File: src/rtl/ntsc_genlock_ctrl.sv
// Genlock controller: measures source H period, qualifies lock, and emits counter-resync pulses.
// Latency: a sync edge or timeout seen in cycle T updates every output at T+1.
// No backpressure: free-running sync inputs, one-cycle pulse outputs.
module ntsc_genlock_ctrl #(
  parameter int H_TOTAL    = 228,
  parameter int TOL        = 2,
  parameter int LOCK_COUNT = 8,
  parameter int MISS_LIMIT = 4
) (
  input  logic       clk_pixel,
  input  logic       rst,
  input  logic       enable,
  input  logic       hsync_in,
  input  logic       vsync_in,
  output logic       h_reset,
  output logic       v_reset,
  output logic       locked,
  output logic       holdover,
  output logic [1:0] state,
  output logic [8:0] last_period
);

  localparam logic [1:0] SEARCH   = 2'd0;
  localparam logic [1:0] VERIFY   = 2'd1;
  localparam logic [1:0] LOCKED   = 2'd2;
  localparam logic [1:0] HOLDOVER = 2'd3;

  localparam logic [8:0] WIN_LO = 9'(H_TOTAL - TOL);
  localparam logic [8:0] WIN_HI = 9'(H_TOTAL + TOL);
  localparam logic [8:0] TMO    = 9'(H_TOTAL + TOL + 1);
  // Reload lands the counter where it would be had the nominal edge arrived.
  localparam logic [8:0] RELOAD = 9'(TOL + 2);
  localparam int GW = $clog2(LOCK_COUNT + 1);
  localparam int MW = $clog2(MISS_LIMIT + 1);

  logic          hs_d, vs_d, v_pend;
  logic [8:0]    pcnt;
  logic [GW-1:0] good_cnt;
  logic [MW-1:0] miss_cnt;

  logic          rise, vrise, measured, in_win, early, hold_mode, timeout;
  logic [1:0]    st_n;
  logic [8:0]    pcnt_n;
  logic [GW-1:0] good_n;
  logic [MW-1:0] miss_n;
  logic          hr_n, vr_n, vp_n, lp_upd;

  assign rise      = hsync_in & ~hs_d;
  assign vrise     = vsync_in & ~vs_d;
  // A zero count means no earlier edge, so that edge carries no period.
  assign measured  = rise && (pcnt != 9'd0);
  assign in_win    = measured && (pcnt >= WIN_LO) && (pcnt <= WIN_HI);
  assign early     = measured && (pcnt < WIN_LO);
  assign hold_mode = (state == LOCKED) || (state == HOLDOVER);
  // In the lock states a timeout overrides any coincident edge.
  assign timeout   = hold_mode && (pcnt == TMO);

  // Next-state, period counter and pulse decisions.
  always_comb begin
    st_n   = state;
    good_n = good_cnt;
    miss_n = miss_cnt;
    pcnt_n = pcnt;
    hr_n   = 1'b0;
    lp_upd = 1'b0;
    if ((pcnt != 9'd0) && (pcnt != 9'd511)) pcnt_n = pcnt + 9'd1;
    case (state)
      SEARCH: begin
        if (rise) pcnt_n = 9'd1;
        lp_upd = measured;
        if (in_win) begin
          st_n   = VERIFY;
          good_n = GW'(1);
        end
      end
      VERIFY: begin
        if (rise) pcnt_n = 9'd1;
        lp_upd = measured;
        if (in_win) begin
          if (good_cnt == GW'(LOCK_COUNT - 1)) begin
            st_n   = LOCKED;
            hr_n   = 1'b1;
            good_n = '0;
          end else begin
            good_n = good_cnt + 1'b1;
          end
        end else if (measured || (pcnt == TMO)) begin
          st_n   = SEARCH;
          good_n = '0;
        end
      end
      default: begin
        if (timeout) begin
          pcnt_n = RELOAD;
          if (miss_cnt == MW'(MISS_LIMIT - 1)) begin
            st_n   = SEARCH;
            miss_n = '0;
            good_n = '0;
          end else begin
            st_n   = HOLDOVER;
            miss_n = miss_cnt + 1'b1;
          end
        end else if (in_win) begin
          pcnt_n = 9'd1;
          lp_upd = 1'b1;
          st_n   = LOCKED;
          miss_n = '0;
          hr_n   = 1'b1;
        end else if (early) begin
          // Equalizing/serration pulses: reported, but the line phase is kept.
          lp_upd = 1'b1;
        end
      end
    endcase
  end

  // Vertical resync rides on the next line resync; it is only armed while locked.
  always_comb begin
    vr_n = hr_n && (v_pend || vrise);
    if (hr_n)                           vp_n = 1'b0;
    else if ((state == LOCKED) && vrise) vp_n = 1'b1;
    else                                vp_n = v_pend;
    if (st_n != LOCKED) vp_n = 1'b0;
  end

  // State and registered outputs; disable acts exactly like reset.
  always_ff @(posedge clk_pixel) begin
    if (rst || !enable) begin
      hs_d        <= 1'b0;
      vs_d        <= 1'b0;
      v_pend      <= 1'b0;
      pcnt        <= '0;
      good_cnt    <= '0;
      miss_cnt    <= '0;
      state       <= SEARCH;
      h_reset     <= 1'b0;
      v_reset     <= 1'b0;
      locked      <= 1'b0;
      holdover    <= 1'b0;
      last_period <= '0;
    end else begin
      hs_d        <= hsync_in;
      vs_d        <= vsync_in;
      v_pend      <= vp_n;
      pcnt        <= pcnt_n;
      good_cnt    <= good_n;
      miss_cnt    <= miss_n;
      state       <= st_n;
      h_reset     <= hr_n;
      v_reset     <= vr_n;
      locked      <= (st_n == LOCKED);
      holdover    <= (st_n == HOLDOVER);
      if (lp_upd) last_period <= pcnt;
    end
  end

endmodule

File: config.mk
export PLATFORM = ihp-sg13g2
export DESIGN_NAME = ntsc_genlock_ctrl
export DESIGN_NICKNAME = d
export VERILOG_FILES = /design/src/rtl/ntsc_genlock_ctrl.sv
export SDC_FILE = /design/constraint.sdc
export NUM_CORES = 1
export LEC_CHECK = 0
export BUFFER_PORTS_ARGS = -buffer_cell sg13g2_buf_2
export CORE_ASPECT_RATIO = 1.4
export CORE_UTILIZATION = 50
export DETAILED_ROUTE_END_ITERATION = 6
export GPL_ROUTABILITY_DRIVEN = 0
export PLACE_DENSITY = 0.71
export SLEW_MARGIN = 30
export SYNTH_ARGS = -nofsm -noshare
export SYNTH_HDL_FRONTEND = slang
export SYNTH_SLANG_ARGS = --single-unit
File: constraint.sdc
create_clock -name clk_pixel -period 2.8 [get_ports clk_pixel]
set_clock_uncertainty 0.1 [all_clocks]
set_input_delay 0.42 -clock clk_pixel [delete_from_list [all_inputs] [get_ports clk_pixel]]
set_output_delay 0.42 -clock clk_pixel [all_outputs]
set_load 0.005 [all_outputs]
# [Yosys cells after proc, flatten, opt, wreduce, memory -nomap -nowiden]
# Cells that the tools add are included.
[word_totals] word_cells=89 inputBits=5 output_inout_bits=15 ff_bits=34
[op_classes] muxes=32 magnitude_cmp=3 n_bitwise=5 n_addsub=3 reduce_logical=22 n_eq_ne=12
[op_table] cell="$mux 9" n=5
[op_table] cell="$mux 4" n=6
[op_table] cell="$mux 2" n=7
[op_table] cell="$add 9x1->9 const B" n=1
[op_table] cell="$eq 9x8->1 const B" n=1
[op_table] cell="$ge 9x8->1 const B" n=1
[op_table] cell="$le 9x8->1 const B" n=1
[op_table] cell="$lt 9x8->1 const B" n=1
[op_table] cell="$mux 3" n=3
[op_table] cell="$ne 9x9->1 const B" n=1
[op_table] cell="$reduce_bool 9->1" n=1
[op_table] cell="$eq 2x2->1 const B" n=4
[op_table] cell="$logic_and 1x1->1" n=8
[op_table] cell="$mux 1" n=8
[op_table] cell="$pmux 4 s2" n=1
[op_table] cell="$reduce_bool 3->1" n=2
[op_table] cell="$add 4x1->4 const B" n=1
[op_table] cell="$eq 4x3->1 const B" n=1
[op_table] cell="$logic_or 1x1->1" n=4
[op_table] cell="$ne 2x2->1 const B" n=2
[op_table] cell="$pmux 2 s2" n=1
[op_table] cell="$reduce_and 4->1" n=1
[op_table] cell="$add 3x1->3 const B" n=1
[op_table] cell="$eq 3x2->1 const B" n=1
[op_table] cell="other kinds (11)" n=14

# [Depth between registers and ports, before layout]
[logic_depth] ltp_word=10 depth_mapped=7 depth_no_buf=5

# [Worst setup path before layout]
# No wires, ideal clock.
[synth_timing] path_kind="in2reg" from="input hsync_in" to="register good_cnt[0]" setup_time_ns=0.122 required_ns=2.578 n_path_buf=0 slack_ns=1.350 path_stages=5 t_arrival_ns=1.228 cell_sequence="nand2b_1 > nor3_2 > a21oi_1 > a221oi_1 > mux2_1"
[synth_between] elab_chain_len=6 elab_cells_between_ends=10 cone_classes="eq/ne: 2; mux: 2; bitwise: 1; reduce/logical: 5"
[synth_lines] element="from (decl)" line_no="13" source="input logic hsync_in,"
[synth_lines] element="$and 1x1->1 *" line_no="48" source="assign rise = hsync_in & ~hs_d;"
[synth_lines] element="$logic_and 1x1->1 *" line_no="51" source="assign measured = rise && (pcnt != 9'd0);"
[synth_lines] element="$logic_and 1x1->1 (2 in a row)" line_no="52" source="assign in_win = measured && (pcnt >= WIN_LO) && (pcnt <= WIN_HI);"
[synth_lines] element="$ne 3x3->1 (no source line) (tied with other cells)"
[synth_lines] element="$reduce_and 4->1 (no source line) or $pmux 4 s2 (tied branches)"
[synth_lines] element="to (signal assigned)" line_no="146" source="good_cnt <= good_n;"
[synth_lines] element="to (decl)" line_no="38" source="logic [GW-1:0] good_cnt;"
# Mark *: on every way between the ends. The rest lies on a longest branch, timed or not.
# A chain may end at the register's enable or synchronous reset.

# [Final worst setup path]
[layout_timing] from="register pcnt[6]" to="register good_cnt[0]"
[layout_between] elab_chain_len=6 elab_cells_between_ends=15 cone_classes="order compare: 2; eq/ne: 3; mux: 2; reduce/logical: 8"
[layout_lines] element="from (decl)" line_no="37" source="logic [8:0] pcnt;"
[layout_lines] element="from (signal assigned)" line_no="145" source="pcnt <= pcnt_n;"
[layout_lines] element="parallel branches: the longest is 6 deep, another holds $ge 9x8->1"
# Parallel ways; which one is timed is not known.

==> run metrics <==
Tmin final 1590 ps; CTS Buf Count 9; Finished Cell Area 3730 sq um; pin count of the biggest net entering global routing 9; CTS max path bufs 2; Critical Path Slowest Stage Cell a221oi_1; hold_sp good_cnt[3]; final setup fails 0; Boundary Pins 20; Final Max Slew Viols 0; synthesized area 3182 sq um; WP buf/inv 1; share of layout cells above drive strength 1 11.49%; Die ar. 13250 sq um; area leader, netlist dfrbpq_1; Yosys cell types 29; Post-DP Area 3567 sq um; Die Wd 102.4 um; register bit total from synthesis 34; WL final 5059 um; PwrDens 246.8 nW/um^2; number of max-fanout violations in the final report 0; cts repair resizes 0; slowest stage delay, CP 310 ps; Fin Setup TNS 0 ps; run status finished, final reports clean; fmax around 630 MHz; via density per instance around 5.7; Hold-fix buffers, CTS 0; Iter 0 DRT Violations 196; fillers between 300 and 400; synth top area cells dfrbpq_1, a21oi_1, o21ai_1; wire per inst 19.38 um; Finished Layout Cells 261; clk sinks 34; setup bufs post-CTS 0; critical path depth 6; # diodes 0; WHS Path Cells 2; DP Cell Count 246; RR Endpoint good_cnt[0]; fin crit share between 50% and 60%; Critical Path AT 1600 ps; Detail Route Antenna Nets 0; CTS tree done; final hold vios 0; Hold Path Sink good_cnt[3]; Clock Latency Late Sink 220 ps; CTS Root Cell buf_4; Post-layout nets 262; total track usage between 6 and 7%; Worst R2R Start pcnt[6]; Synth Instances 194; Max Cap Viol 0; Site Rows 24; RSZ-0062 raised after global routing no; Initial Util 52.58%; port buffer count 19; core area about 6000 sq um; Mean Syn Cell Area 16.40 sq um; WS Path Type reg -> reg; critical-path cell list and3_1, and2_1, buf_1, a21oi_1, a221oi_1, mux2_1; P_leak 159.6 nW; DRC violations left 0; commonest cells in the netlist dfrbpq_1, a21oi_1, nand2_1; CP max FO 6; Max VDD drop 1.868 mV; Crit path max-delay family compound AO/OA/AOI/OAI gates; die height roughly 130 um; Area growth syn-to-layout 17.22%; count leader, synth dfrbpq_1; worst hold path class reg -> reg; via count 1484; gr ovfl total 0; share of the synthesized area in the top cell type 52.34%; Seq/Total Area, Yosys 52.34%; flop2flop setup slack 1210 ps; first-pass GRT wire length 8560 um; first drt pass iteration count 4; vias in the first global route 1525; actual slew at the worst max-slew pin ~370 ps; crit start category flip-flop; DP Wirelength roughly 4000 um; Tap Count 0; # H-tree levels 3; Synth Flop Type dfrbpq_1; CP endpoint kind flip-flop; Req. time, crit path roughly 2800 ps; worst hold slack 174.2 ps; Synth warnings 1; worst r2r path cells 6; antenna violations before repair 0; Clock Pin Slew Worst Setup and Hold Paths approximately 40 ps; Slew Limit Headroom 85.19%
[state kept, by name (all words and copies together), names as in the netlist]
register,count
v_reset,1
holdover,1
good_cnt,4
state,2
miss_cnt,3
h_reset,1
pcnt,9
last_period,9
vs_d,1
v_pend,1
locked,1
hs_d,1
[worst max path at each step]
stage | endpoint | slack (ps) | start
final | good_cnt[0] | 1210 | pcnt[6]
after global routing | good_cnt[0] | 1070 | pcnt[6]
after CTS | good_cnt[0] | 1210 | pcnt[6]
after detailed placement | good_cnt[0] | 1130 | hsync_in
after global placement | good_cnt[0] | 1120 | hsync_in
after floorplan | good_cnt[0] | 1350 | hsync_in
[power by group]
part | total [mW] | internal, mW | switching [mW]
Clock | 0.237 | 0.124 | 0.113
Sequential | 0.659 | 0.658 | 0.00120
Combinational | 0.0241 | 0.00748 | 0.0166
Total | 0.921 | 0.790 | 0.131
[worst register-to-register path: stages, from the launching register on]
cell,delay [ps]
dfrbpq_1,250
and3_1,220
and2_1,140
buf_1,140
a21oi_1,80
a221oi_1,310
mux2_1,230
[cells by family after synthesis]
kind of cell | count (synthesis) | share of synthesized area (%)
xor gates and xnor gates | 3 | 1.368
AOI/OAI and AO/OA | 46 | 14.02
and+or+nand+nor | 92 | 26.68
muxes | 2 | 1.140
DFF | 34 | 52.34
other | 1 | 0.2281
buffers and inverters | 16 | 4.219
[layout make-up]
class / count / area, sq um / share of cell area (%)
inverters: 5 / 27.22 / 0.7296
multi-input cells: 143 / 1375 / 36.87
tie cells: 34 / 246.8 / 6.615
flip-flops and latches: 34 / 1666 / 44.65
repair buffers: 30 / 252.2 / 6.761
clock inverters: 6 / 32.66 / 0.8755
clock buffers: 9 / 130.6 / 3.502
[metrics by stage]
stage	total power, mW	worst slack, ps	util (%)
3_3_place_gp	0.6906	1120	58.93
3_5_place_dp	0.6904	1126	58.93
2_1_floorplan	0.6846	1350	-
6_report	0.9208	1210	61.63
4_1_cts	0.9284	1208	61.63
5_1_grt	0.9527	1070	61.63
[placed cells by master (no fill, tap or decap)]
cell       n
inv_1     11
buf_4      9
and3_1     5
xnor2_1    2
nand4_1   11
nor2b_1    5
dfrbpq_1  34
tiehi     34
nor2_1    13
nor3_1     1
a21oi_1   22
nor4_1     1
nand3b_1   2
and2_1    12
and4_1     2
nor3_2     2
buf_2     19
a22oi_1    2
o21ai_1   17
nand2b_1   7
a221oi_1   4
or2_1      2
xor2_1     1
mux2_1     2
buf_1     11
nand3_1   10
a21o_1     1
nand2_1   19
[routing by layer]
layer   up-vias  track usage, %  wire (um)
Metal2      637           18.01       2807
Metal1      805               -          -
Metal5        -               0          0
Metal4        0          0.1167        308
Metal3       42           7.851       1943
(Power assumes the default switching activity.)
